==> src/rtl/control_unit_if.sv <==
// control_unit_if
//   Bundles the sequencer's view of the datapath: instruction/flag/RAM/interrupt
//   inputs and every control line it drives.
//   master : control_unit side (drives control lines, reads status)
//   slave  : datapath / RAM / interrupt side
interface control_unit_if;
    logic [31:0] instruction;
    logic [3:0]  aluCarryFlags;
    logic        ramMFC;
    logic        hardwareInterrupt;
    logic        maskableInterrupt;

    logic        trapMux;
    logic        signExtend;
    logic        clearPC;
    logic        regFileRW;
    logic [4:0]  regFileRD;
    logic [4:0]  regFileRS;
    logic [4:0]  regFileRT;
    logic [1:0]  aluSign;
    logic [3:0]  aluOperation;
    logic [1:0]  ramDataSize;
    logic        ramMFA;
    logic        ramRW;
    logic [8:0]  ramAddress;
    logic        pcEnable;
    logic        irEnable;
    logic        marEnable;
    logic        mdrEnable;
    logic [1:0]  muxSignals;
    logic        muxSignals2;
    logic [1:0]  muxSignals3;

    modport master (
        input  instruction, aluCarryFlags, ramMFC, hardwareInterrupt, maskableInterrupt,
        output trapMux, signExtend, clearPC, regFileRW, regFileRD, regFileRS, regFileRT,
               aluSign, aluOperation, ramDataSize, ramMFA, ramRW, ramAddress,
               pcEnable, irEnable, marEnable, mdrEnable, muxSignals, muxSignals2, muxSignals3
    );

    modport slave (
        output instruction, aluCarryFlags, ramMFC, hardwareInterrupt, maskableInterrupt,
        input  trapMux, signExtend, clearPC, regFileRW, regFileRD, regFileRS, regFileRT,
               aluSign, aluOperation, ramDataSize, ramMFA, ramRW, ramAddress,
               pcEnable, irEnable, marEnable, mdrEnable, muxSignals, muxSignals2, muxSignals3
    );
endinterface

==> src/rtl/control_unit.sv <==
// control_unit
//   Multicycle microsequencer for the 32-bit datapath. Holds only the state
//   register and interrupt state (IE flag, hardware edge latch); all control
//   lines are a combinational decode of state and IR.
//   Clk   : rising-edge clock
//   reset : asynchronous active-low reset
//   bus   : control_unit_if.master (IR, ALU flags, RAM handshake, interrupts in;
//           register/ALU/mux/load-enable/RAM controls out)
module control_unit (
    input  logic          Clk,
    input  logic          reset,
    control_unit_if.master bus
);
    localparam logic [4:0] S_RST  = 5'd0,  S_F0   = 5'd1,  S_F1   = 5'd2,  S_F2   = 5'd3,
                           S_DEC  = 5'd4,  S_RT   = 5'd5,  S_JR   = 5'd6,  S_IT   = 5'd7,
                           S_MA   = 5'd8,  S_LD   = 5'd9,  S_LWB  = 5'd10, S_SMD  = 5'd11,
                           S_ST   = 5'd12, S_BR   = 5'd13, S_BT1  = 5'd14, S_BT2  = 5'd15,
                           S_INT0 = 5'd16, S_INT1 = 5'd17, S_INT2 = 5'd18;

    logic [4:0] r_state, w_next;
    logic       r_ie, r_hw_prev, r_hw_pend, r_int_hw;

    logic [5:0] w_opcode, w_funct;
    logic [4:0] w_rs, w_rt, w_rd;
    logic       w_mfc, w_int_take, w_is_load, w_word, w_taken, w_hw_edge;
    logic       w_unused;

    assign w_opcode   = bus.instruction[31:26];
    assign w_funct    = bus.instruction[5:0];
    assign w_rs       = bus.instruction[25:21];
    assign w_rt       = bus.instruction[20:16];
    assign w_rd       = bus.instruction[15:11];
    assign w_mfc      = bus.ramMFC;
    assign w_hw_edge  = bus.hardwareInterrupt & ~r_hw_prev;
    // Hardware requests ignore IE; maskable ones need IE.
    assign w_int_take = r_hw_pend | (bus.maskableInterrupt & r_ie);
    assign w_is_load  = (w_opcode == 6'h23) || (w_opcode == 6'h20);
    assign w_word     = (w_opcode == 6'h23) || (w_opcode == 6'h2B);
    // BEQ takes on Z=1, BNE on Z=0.
    assign w_taken    = (w_opcode == 6'h04) ? bus.aluCarryFlags[0] : ~bus.aluCarryFlags[0];
    assign w_unused   = ^{bus.instruction[10:6], bus.aluCarryFlags[3:1]};

    always_comb begin
        w_next = S_RST;
        case (r_state)
            S_RST:  w_next = S_F0;
            S_F0:   w_next = w_int_take ? S_INT0 : S_F1;
            S_F1:   w_next = w_mfc ? S_F2 : S_F1;
            S_F2:   w_next = S_DEC;
            S_DEC: begin
                w_next = S_F0;
                if (w_opcode == 6'h00) begin
                    case (w_funct)
                        6'h20, 6'h21, 6'h22, 6'h23, 6'h24, 6'h25,
                        6'h26, 6'h27, 6'h2A, 6'h2B: w_next = S_RT;
                        6'h08:                      w_next = S_JR;
                        default:                    w_next = S_F0;
                    endcase
                end else begin
                    case (w_opcode)
                        6'h08, 6'h09, 6'h0A, 6'h0C, 6'h0D: w_next = S_IT;
                        6'h23, 6'h20, 6'h2B, 6'h28:        w_next = S_MA;
                        6'h04, 6'h05:                      w_next = S_BR;
                        default:                           w_next = S_F0;
                    endcase
                end
            end
            S_RT, S_JR, S_IT: w_next = S_F0;
            S_MA:   w_next = w_is_load ? S_LD : S_SMD;
            S_LD:   w_next = w_mfc ? S_LWB : S_LD;
            S_LWB:  w_next = S_F0;
            S_SMD:  w_next = S_ST;
            S_ST:   w_next = w_mfc ? S_F0 : S_ST;
            S_BR:   w_next = w_taken ? S_BT1 : S_F0;
            S_BT1:  w_next = S_BT2;
            S_BT2:  w_next = S_F0;
            S_INT0: w_next = S_INT1;
            S_INT1: w_next = w_mfc ? S_INT2 : S_INT1;
            S_INT2: w_next = S_F0;
            default: w_next = S_RST;
        endcase
    end

    always_ff @(posedge Clk or negedge reset) begin
        if (!reset) begin
            r_state   <= S_RST;
            r_ie      <= 1'b1;
            r_hw_prev <= 1'b0;
            r_hw_pend <= 1'b0;
            r_int_hw  <= 1'b0;
        end else begin
            r_state   <= w_next;
            r_hw_prev <= bus.hardwareInterrupt;
            // A fresh edge arriving while the latch is being cleared is kept.
            if (w_hw_edge)
                r_hw_pend <= 1'b1;
            else if (r_state == S_INT2)
                r_hw_pend <= 1'b0;
            if (r_state == S_F0 && w_int_take)
                r_int_hw <= r_hw_pend;
            if (r_state == S_JR && w_rs == 5'd27)
                r_ie <= 1'b1;
            else if (r_state == S_INT2)
                r_ie <= 1'b0;
        end
    end

    always_comb begin
        bus.trapMux      = 1'b0;
        bus.signExtend   = 1'b0;
        bus.clearPC      = 1'b0;
        bus.regFileRW    = 1'b0;
        bus.regFileRD    = w_rd;
        bus.regFileRS    = w_rs;
        bus.regFileRT    = w_rt;
        bus.aluSign      = 2'b00;
        bus.aluOperation = 4'd0;
        bus.ramDataSize  = 2'b00;
        bus.ramMFA       = 1'b0;
        bus.ramRW        = 1'b0;
        bus.ramAddress   = '0;
        bus.pcEnable     = 1'b0;
        bus.irEnable     = 1'b0;
        bus.marEnable    = 1'b0;
        bus.mdrEnable    = 1'b0;
        bus.muxSignals   = 2'd0;
        bus.muxSignals2  = 1'b0;
        bus.muxSignals3  = 2'd0;
        case (r_state)
            S_RST: bus.clearPC = 1'b1;
            S_F0: if (!w_int_take) begin
                bus.regFileRS  = 5'd0;
                bus.muxSignals = 2'd3;
                bus.marEnable  = 1'b1;
            end
            S_F1: begin
                bus.ramMFA      = 1'b1;
                bus.ramRW       = 1'b1;
                bus.ramDataSize = 2'b10;
                bus.irEnable    = w_mfc;
            end
            S_F2: begin
                bus.muxSignals   = 2'd3;
                bus.aluOperation = 4'd7;
                bus.pcEnable     = 1'b1;
            end
            S_RT: begin
                bus.regFileRW = 1'b1;
                case (w_funct)
                    6'h20:   begin bus.aluOperation = 4'd0; bus.aluSign = 2'b01; end
                    6'h22:   begin bus.aluOperation = 4'd1; bus.aluSign = 2'b01; end
                    6'h23:   bus.aluOperation = 4'd1;
                    6'h24:   bus.aluOperation = 4'd2;
                    6'h25:   bus.aluOperation = 4'd3;
                    6'h26:   bus.aluOperation = 4'd4;
                    6'h27:   bus.aluOperation = 4'd5;
                    6'h2A:   begin bus.aluOperation = 4'd6; bus.aluSign = 2'b01; end
                    6'h2B:   bus.aluOperation = 4'd6;
                    default: bus.aluOperation = 4'd0;
                endcase
            end
            S_JR: begin
                bus.regFileRT = 5'd0;
                bus.pcEnable  = 1'b1;
            end
            S_IT: begin
                bus.regFileRW  = 1'b1;
                bus.regFileRD  = w_rt;
                bus.muxSignals = 2'd1;
                case (w_opcode)
                    6'h08:   begin bus.signExtend = 1'b1; bus.aluSign = 2'b01; end
                    6'h09:   bus.signExtend = 1'b1;
                    6'h0A:   begin bus.signExtend = 1'b1; bus.aluSign = 2'b01; bus.aluOperation = 4'd6; end
                    6'h0C:   bus.aluOperation = 4'd2;
                    6'h0D:   bus.aluOperation = 4'd3;
                    default: bus.aluOperation = 4'd0;
                endcase
            end
            S_MA: begin
                bus.muxSignals = 2'd1;
                bus.signExtend = 1'b1;
                bus.marEnable  = 1'b1;
            end
            S_LD: begin
                bus.ramMFA      = 1'b1;
                bus.ramRW       = 1'b1;
                bus.ramDataSize = w_word ? 2'b10 : 2'b00;
                bus.muxSignals2 = 1'b1;
                bus.mdrEnable   = w_mfc;
            end
            S_LWB: begin
                bus.regFileRW  = 1'b1;
                bus.regFileRD  = w_rt;
                bus.regFileRS  = 5'd0;
                bus.muxSignals = 2'd2;
            end
            S_SMD: begin
                bus.regFileRS = 5'd0;
                bus.mdrEnable = 1'b1;
            end
            S_ST: begin
                bus.ramMFA      = 1'b1;
                bus.ramDataSize = w_word ? 2'b10 : 2'b00;
            end
            S_BR: bus.aluOperation = 4'd1;
            S_BT1: begin
                bus.regFileRW    = 1'b1;
                bus.regFileRD    = 5'd1;
                bus.regFileRS    = 5'd0;
                bus.muxSignals   = 2'd1;
                bus.signExtend   = 1'b1;
                bus.aluOperation = 4'd8;
            end
            S_BT2: begin
                bus.regFileRS  = 5'd1;
                bus.muxSignals = 2'd3;
                bus.pcEnable   = 1'b1;
            end
            S_INT0: begin
                bus.regFileRW  = 1'b1;
                bus.regFileRD  = 5'd27;
                bus.regFileRS  = 5'd0;
                bus.muxSignals = 2'd3;
            end
            S_INT1: begin
                bus.ramMFA      = 1'b1;
                bus.ramRW       = 1'b1;
                bus.ramDataSize = 2'b10;
                bus.trapMux     = 1'b1;
                bus.ramAddress  = r_int_hw ? 9'h1FC : 9'h1F8;
                bus.muxSignals2 = 1'b1;
                bus.mdrEnable   = w_mfc;
            end
            S_INT2: begin
                bus.regFileRS  = 5'd0;
                bus.muxSignals = 2'd2;
                bus.pcEnable   = 1'b1;
            end
            default: ;
        endcase
    end
endmodule

==> src/flat_wrapper.sv <==
// flat-port wrapper written by rule: the top's interface ports become plain ports
module control_unit_flat 
  (Clk, reset, bus_instruction, bus_aluCarryFlags, bus_ramMFC, bus_hardwareInterrupt, bus_maskableInterrupt, bus_trapMux, bus_signExtend, bus_clearPC, bus_regFileRW, bus_regFileRD, bus_regFileRS, bus_regFileRT, bus_aluSign, bus_aluOperation, bus_ramDataSize, bus_ramMFA, bus_ramRW, bus_ramAddress, bus_pcEnable, bus_irEnable, bus_marEnable, bus_mdrEnable, bus_muxSignals, bus_muxSignals2, bus_muxSignals3);
  control_unit_if bus_i ();
  input  logic Clk;
  input  logic reset;
  input wire logic [$bits(bus_i.instruction)-1:0] bus_instruction;
  input wire logic [$bits(bus_i.aluCarryFlags)-1:0] bus_aluCarryFlags;
  input wire logic [$bits(bus_i.ramMFC)-1:0] bus_ramMFC;
  input wire logic [$bits(bus_i.hardwareInterrupt)-1:0] bus_hardwareInterrupt;
  input wire logic [$bits(bus_i.maskableInterrupt)-1:0] bus_maskableInterrupt;
  output wire logic [$bits(bus_i.trapMux)-1:0] bus_trapMux;
  output wire logic [$bits(bus_i.signExtend)-1:0] bus_signExtend;
  output wire logic [$bits(bus_i.clearPC)-1:0] bus_clearPC;
  output wire logic [$bits(bus_i.regFileRW)-1:0] bus_regFileRW;
  output wire logic [$bits(bus_i.regFileRD)-1:0] bus_regFileRD;
  output wire logic [$bits(bus_i.regFileRS)-1:0] bus_regFileRS;
  output wire logic [$bits(bus_i.regFileRT)-1:0] bus_regFileRT;
  output wire logic [$bits(bus_i.aluSign)-1:0] bus_aluSign;
  output wire logic [$bits(bus_i.aluOperation)-1:0] bus_aluOperation;
  output wire logic [$bits(bus_i.ramDataSize)-1:0] bus_ramDataSize;
  output wire logic [$bits(bus_i.ramMFA)-1:0] bus_ramMFA;
  output wire logic [$bits(bus_i.ramRW)-1:0] bus_ramRW;
  output wire logic [$bits(bus_i.ramAddress)-1:0] bus_ramAddress;
  output wire logic [$bits(bus_i.pcEnable)-1:0] bus_pcEnable;
  output wire logic [$bits(bus_i.irEnable)-1:0] bus_irEnable;
  output wire logic [$bits(bus_i.marEnable)-1:0] bus_marEnable;
  output wire logic [$bits(bus_i.mdrEnable)-1:0] bus_mdrEnable;
  output wire logic [$bits(bus_i.muxSignals)-1:0] bus_muxSignals;
  output wire logic [$bits(bus_i.muxSignals2)-1:0] bus_muxSignals2;
  output wire logic [$bits(bus_i.muxSignals3)-1:0] bus_muxSignals3;
  assign bus_i.instruction = bus_instruction;
  assign bus_i.aluCarryFlags = bus_aluCarryFlags;
  assign bus_i.ramMFC = bus_ramMFC;
  assign bus_i.hardwareInterrupt = bus_hardwareInterrupt;
  assign bus_i.maskableInterrupt = bus_maskableInterrupt;
  assign bus_trapMux = bus_i.trapMux;
  assign bus_signExtend = bus_i.signExtend;
  assign bus_clearPC = bus_i.clearPC;
  assign bus_regFileRW = bus_i.regFileRW;
  assign bus_regFileRD = bus_i.regFileRD;
  assign bus_regFileRS = bus_i.regFileRS;
  assign bus_regFileRT = bus_i.regFileRT;
  assign bus_aluSign = bus_i.aluSign;
  assign bus_aluOperation = bus_i.aluOperation;
  assign bus_ramDataSize = bus_i.ramDataSize;
  assign bus_ramMFA = bus_i.ramMFA;
  assign bus_ramRW = bus_i.ramRW;
  assign bus_ramAddress = bus_i.ramAddress;
  assign bus_pcEnable = bus_i.pcEnable;
  assign bus_irEnable = bus_i.irEnable;
  assign bus_marEnable = bus_i.marEnable;
  assign bus_mdrEnable = bus_i.mdrEnable;
  assign bus_muxSignals = bus_i.muxSignals;
  assign bus_muxSignals2 = bus_i.muxSignals2;
  assign bus_muxSignals3 = bus_i.muxSignals3;
  control_unit u_core (.Clk(Clk), .reset(reset), .bus(bus_i));
endmodule
==> config.mk <==
export PLATFORM = asap7
export DESIGN_NAME = control_unit_flat
export DESIGN_NICKNAME = d
export VERILOG_FILES = /design/src/rtl/control_unit_if.sv /design/src/rtl/control_unit.sv /design/src/flat_wrapper.sv
export SDC_FILE = /design/constraint.sdc
export NUM_CORES = 1
export LEC_CHECK = 0
export BUFFER_PORTS_ARGS = -buffer_cell BUFx2_ASAP7_75t_R
export CORE_MARGIN = 3
export CORE_UTILIZATION = 54
export CORNER = TC
export CTS_BUF_LIST = BUFx4_ASAP7_75t_R
export DETAILED_ROUTE_END_ITERATION = 10
export PLACE_DENSITY = 0.94
export SLEW_MARGIN = 20
export SYNTH_ARGS = -nofsm -noshare
export SYNTH_HDL_FRONTEND = slang
export SYNTH_SLANG_ARGS = --single-unit
==> constraint.sdc <==
# times in ps, capacitances in fF
create_clock -name Clk -period 410 [get_ports Clk]
set_clock_uncertainty 20 [all_clocks]
set_input_delay 20.5 -clock Clk [delete_from_list [all_inputs] [get_ports Clk]]
set_output_delay 20.5 -clock Clk [all_outputs]
set_load 0.5 [all_outputs]
Yosys cells after proc, flatten, opt, wreduce, memory -nomap -nowiden
Cells that the tools add are included.
{"block": "word_totals", "word_cells": 126, "in_bits": 41, "regBits": 9, "mem_bits_ro": 0, "mem_bits_rw": 0, "mem_count": 0, "latch_bits": 0}
{"block": "op_classes", "shift": 0, "multipliers": 0, "n_div": 0, "bitwise": 5, "n_mux": 44, "order_cmp": 0, "n_eq_ne": 41, "n_addsub": 0, "reduce_logical": 31}
{"op": "$eq 6x6->1 const B", "count": 14}
{"op": "$pmux 5 s13", "count": 1}
{"op": "$eq 5x4->1 const B", "count": 8}
{"op": "$eq 6x4->1 const B", "count": 6}
{"op": "$pmux 5 s3", "count": 2}
{"op": "$eq 5x3->1 const B", "count": 4}
{"op": "$eq 5x5->1 const B", "count": 4}
{"op": "$mux 5", "count": 4}
{"op": "$pmux 4 s5", "count": 1}
{"op": "$reduce_or 2->1", "count": 10}
{"op": "$pmux 3 s6", "count": 1}
{"op": "$mux 1", "count": 17}
{"op": "$reduce_or 3->1", "count": 5}
{"op": "$reduce_or 5->1", "count": 3}
{"op": "$eq 6x3->1 const B", "count": 2}
{"op": "$pmux 4 s3", "count": 1}
{"op": "$reduce_or 4->1", "count": 3}
{"op": "$eq 5x2->1 const B", "count": 2}
{"op": "$mux 2", "count": 5}
{"op": "$reduce_or 10->1", "count": 1}
{"op": "$mux 9", "count": 1}
{"op": "$pmux 3 s3", "count": 1}
{"op": "$mux 4", "count": 2}
{"op": "$pmux 2 s2", "count": 2}
{"op": "14 further kinds", "count": 21}

Logic depth before layout (Yosys ltp)
{"block": "depth", "ltp_word": 5, "mapped_depth": 6, "ltp_nobuf": 5}

Worst setup path after synthesis
No wires, ideal clock.
{"block": "synth_path", "kind": "reg-to-reg", "from": "register u_core.r_state[3]", "to": "register u_core.r_state[2]", "path_buffers": 2, "path_slack_ps": 117.1, "arrival_ps": 246.7, "path_stages_with_launch": 6, "path_cell_list": "DFFASRHQNx1 -> BUFx4f -> BUFx3 -> OR4x1 -> OA211x2 -> NAND3x2"}
{"block": "synth_via", "elab_chain_len": 3, "word_cells_on_any_way": 21, "classes_between": "eq/ne (18); mux (1); reduce/logical (2)"}
{"element": "from (decl)", "line": "control_unit.sv:20", "source": "logic [4:0] r_state, w_next;"}
{"element": "from (signal assigned)", "line": "control_unit.sv:92", "source": "r_state <= w_next;"}
{"element": "$eq 5x4->1 (tied with other cells)", "line": "control_unit.sv:45", "source": "case (r_state)"}
{"element": "$reduce_or 7->1 (no source line)"}
{"element": "$pmux 5 s13 *", "line": "control_unit.sv:45"}
{"element": "via u_core.w_next[2]", "line": "control_unit.sv:20"}
The timed path passes the listed nets; every way through them passes the cells marked *.
A chain may end at the register's enable or synchronous reset.

Final worst setup path
{"block": "layout_path", "from": "register u_core.r_state[1]", "to": "output port bus_aluOperation[2]"}
{"block": "layout_via", "elab_chain_len": 2, "word_cells_on_any_way": 6, "classes_between": "eq/ne (5); mux (1)"}
{"element": "$eq 5x4->1 (tied with other cells)", "line": "control_unit.sv:129", "source": "case (r_state)"}
{"element": "$pmux 4 s5 *", "line": "control_unit.sv:129"}
{"element": "to (decl)", "line": "flat_wrapper.sv:20", "source": "output wire logic [$bits(bus_i.aluOperation)-1:0] bus_aluOperation;"}
Every way passes the cells marked *; elsewhere a longest branch is shown, timed or not.

==> flow_summary.toml <==
[job]
max_cap_viol_count = 0

[worst_setup_path]
endpoint_kind = "output pin"
cp_slowest_cell = "DFFASRHQNx1"
cp_cell_sequence = "INVx1, AND5x1, AND5x1, AO32x1, OR2x2, BUFx2"
cp.required_ps = 370
slowest_delay_ps = 60
critPathKind = "reg -> out"
cp-start-kind = "flop"
crit_top_cell = "AND5x1"
critPathArrivalTime_ps = 332
critPathMaxFanout = 12

[floorplan]
rows = 23
start_util_pct = 58.6
core-area_um2 = 40.9
dieArea_um2 = 160
die_h_um = 12.7
fp.dieW_um = 12.7
io_pins = 88

[route]
firstDrtPassIters = 4
post_drt_wl_per_cell_um = 2.20
m3_length_um = 327
drt_iter0_drc = 43
drcViolationCount = 0
antenna_left = 0
m4_length_um = 132
drt-total-wl_um = 782
drt-m2-wl_um = 244
viasPerCell = 7.09
vias = 2523

[final_layout]
insertedDiodeCount = 0
drive_gt1_share_pct = 48.4
fin_nets = 352
final_core_util_pct = 75.6
final_cell_mix = "BUFx2 (84), AO21x1 (25), AND2x2 (24)"
area_growth_pct = 29.1
final_common_cell = "BUFx2"

[timing]
setup_tns_ps = 0
final-setup-viol-count = 0
slew-limit-headroom_pct = 72.8
fin_crit_sh_pct = 90.9
maxSlewViolCount = 0
worst_pin_slew_ps = 87.0
postLayoutSetupSlackWorst_ps = 37.3
period_needed_ps = 373
hold_violations = 0
grt_setup_unrepaired = "no"
max_freq_ghz = 2.68

[clock_tree]
cts_sinks = 9
cts_made_buffers = 3
clk_path_buf_depth = 2
cts_tree = "built"
cts.clk_slew.worst_paths_ps = 14
cts_resized = 0
clock_latency_ps = 47
root_buffer = "BUFx4"
htreeDepth = 1

[placement]
dp_hpwl_um = 654
preCtsSetupSlack_ps = 88.0
io_buffers = 73
gp_congestion = 0.526

[yosys]
yosysSeqAreaShare_pct = 14.2
ys_warn_count = 1
yosysUniqueCellTypes = 36
synth_area_per_cell_um2 = 0.105
netlist_instances = 229
synth_area_um2 = 24.0
async_flop_share_pct = 100
synth_seq_cells = 9
synthFlopType = "DFFASRHQNx1"

[pwr]
powerDensity_mw_per_mm2 = 9880
ir_drop_mv = 3.49
p_comb_share_pct = 78.2
power.leakage_nw = 26.5
seqPwrFrac_pct = 13.2
internal_power_mw = 0.174
pwr-share-clk_pct = 8.6
p_switching_mw = 0.131
swShare_pct = 43.0

[min_path]
hold_class = "in -> reg"

[global_routing]
gr-usage-m4_pct = 3.27
gr-total-overflow = 0
grt_pass1_wl_um = 1150
groute.usage.overall_pct = 5.46
grt.busiest_layer = "M2"
grt_max_degree = 24
use_m2_pct = 10.5
grt_use_m3_pct = 9.54
grt_pass1_vias = 2266

[status]
outcome = "finished, final reports clean"
## critical path: cells and delay by family (launching register included)
family / cells / cell delay, ps
compound gates: 1 / 33
simple gates: 3 / 127
flops: 1 / 60
buf+inv: 2 / 64
## synth_stat cells (3+ instances only)
| master | instances | area (um2) |
|---|---|---|
| AO221x1 | 5 | 0.729 |
| OR2x2 | 7 | 0.612 |
| AND3x1 | 19 | 1.66 |
| NOR2x1 | 3 | 0.262 |
| AOI21x1 | 4 | 0.467 |
| AND4x1 | 6 | 0.612 |
| AO32x1 | 7 | 0.816 |
| INVx1 | 23 | 1.01 |
| OA21x2 | 8 | 0.816 |
| XOR2x2 | 4 | 0.642 |
| OAI21x1 | 4 | 0.467 |
| NAND2x1 | 9 | 0.787 |
| AND2x2 | 24 | 2.10 |
| AO22x1 | 3 | 0.394 |
| BUFx2 | 21 | 1.53 |
| BUFx3 | 4 | 0.350 |
| AO21x1 | 25 | 2.19 |
| OA211x2 | 5 | 0.583 |
| OR4x1 | 8 | 0.816 |
| DFFASRHQNx1 | 9 | 3.41 |
| OR3x1 | 9 | 0.787 |
| AND5x1 | 8 | 0.933 |
## flip-flops by register name (all words and copies together) (netlist names)
register          count
u_core.r_hw_pend      1
u_core.r_hw_prev      1
u_core.r_ie           1
u_core.r_int_hw       1
u_core.r_state        5
## metrics by stage
| step | power (mW) | hold WS [ps] | instances | area (um2) |
|---|---|---|---|---|
| after floorplan | 0.219 | -26.2 | 242 | 24.5 |
| after global placement | 0.277 | 1.56 | 341 | 29.7 |
| after detailed placement | 0.280 | 1.70 | 341 | 29.7 |
| after CTS | 0.308 | 4.15 | 356 | 30.9 |
| after global routing | 0.321 | 4.62 | 356 | 30.9 |
| final | 0.306 | 4.11 | 356 | 30.9 |
## routing by layer
metal / up-vias / share of wire, %
M6: 0 / 0
M7: - / 0
M4: 50 / 17
M2: 1262 / 31
M3: 240 / 42
M1: 971 / -
M5: 0 / 9.8
## power groups by stage
stage          clock [mW]  sequential [mW]  combinational (mW)
6_report           0.0263           0.0404               0.239
3_3_place_gp            0           0.0408               0.237
2_1_floorplan           0           0.0397               0.179
5_1_grt            0.0277           0.0410               0.252
4_1_cts            0.0264           0.0405               0.241
3_5_place_dp            0           0.0410               0.239
## kinds of logic (layout without fill, tap and decap cells)
| kind of cell | after synthesis | in the layout | synth area share (%) |
|---|---|---|---|
| other cells | 2 | 15 | 0.365 |
| compound gates | 64 | 64 | 29.2 |
| xor+xnor | 5 | 5 | 3.35 |
| simple gates | 98 | 98 | 39.2 |
| flops | 9 | 9 | 14.2 |
| buf+inv | 50 | 118 | 13.1 |
| fa+ha+maj | 1 | 1 | 0.547 |
## final timing paths
check	from	endpoint	slack, ps	depth (start not counted)
max in group asynchronous	reset	u_core.r_ie	323	5
hold reg to reg	u_core.r_hw_prev	u_core.r_hw_pend	46	1
setup reg to reg	u_core.r_state[4]	u_core.r_state[2]	92	5
setup / recovery	u_core.r_state[1]	bus_aluOperation[2]	37	6
min in group asynchronous	reset	u_core.r_hw_prev	15	5
hold / removal	bus_maskableInterrupt	u_core.r_state[4]	4	3
## layout make-up
cell class	instances	area [um2]
clock buffer	4	0.408
timing repair buffer	91	6.79
multi-input combinational	168	17.3
inverter	23	1.01
sequential	9	3.41
fill	231	9.97
tie	15	0.656
tap	46	1.34
## what timing repair did
action / CTS / global route
hold buffers: 11 / 0
setup buffers: 0 / 0
hold endpoints to repair: 13 / 0
No activity file was read; power rests on OpenSTA's default activity.
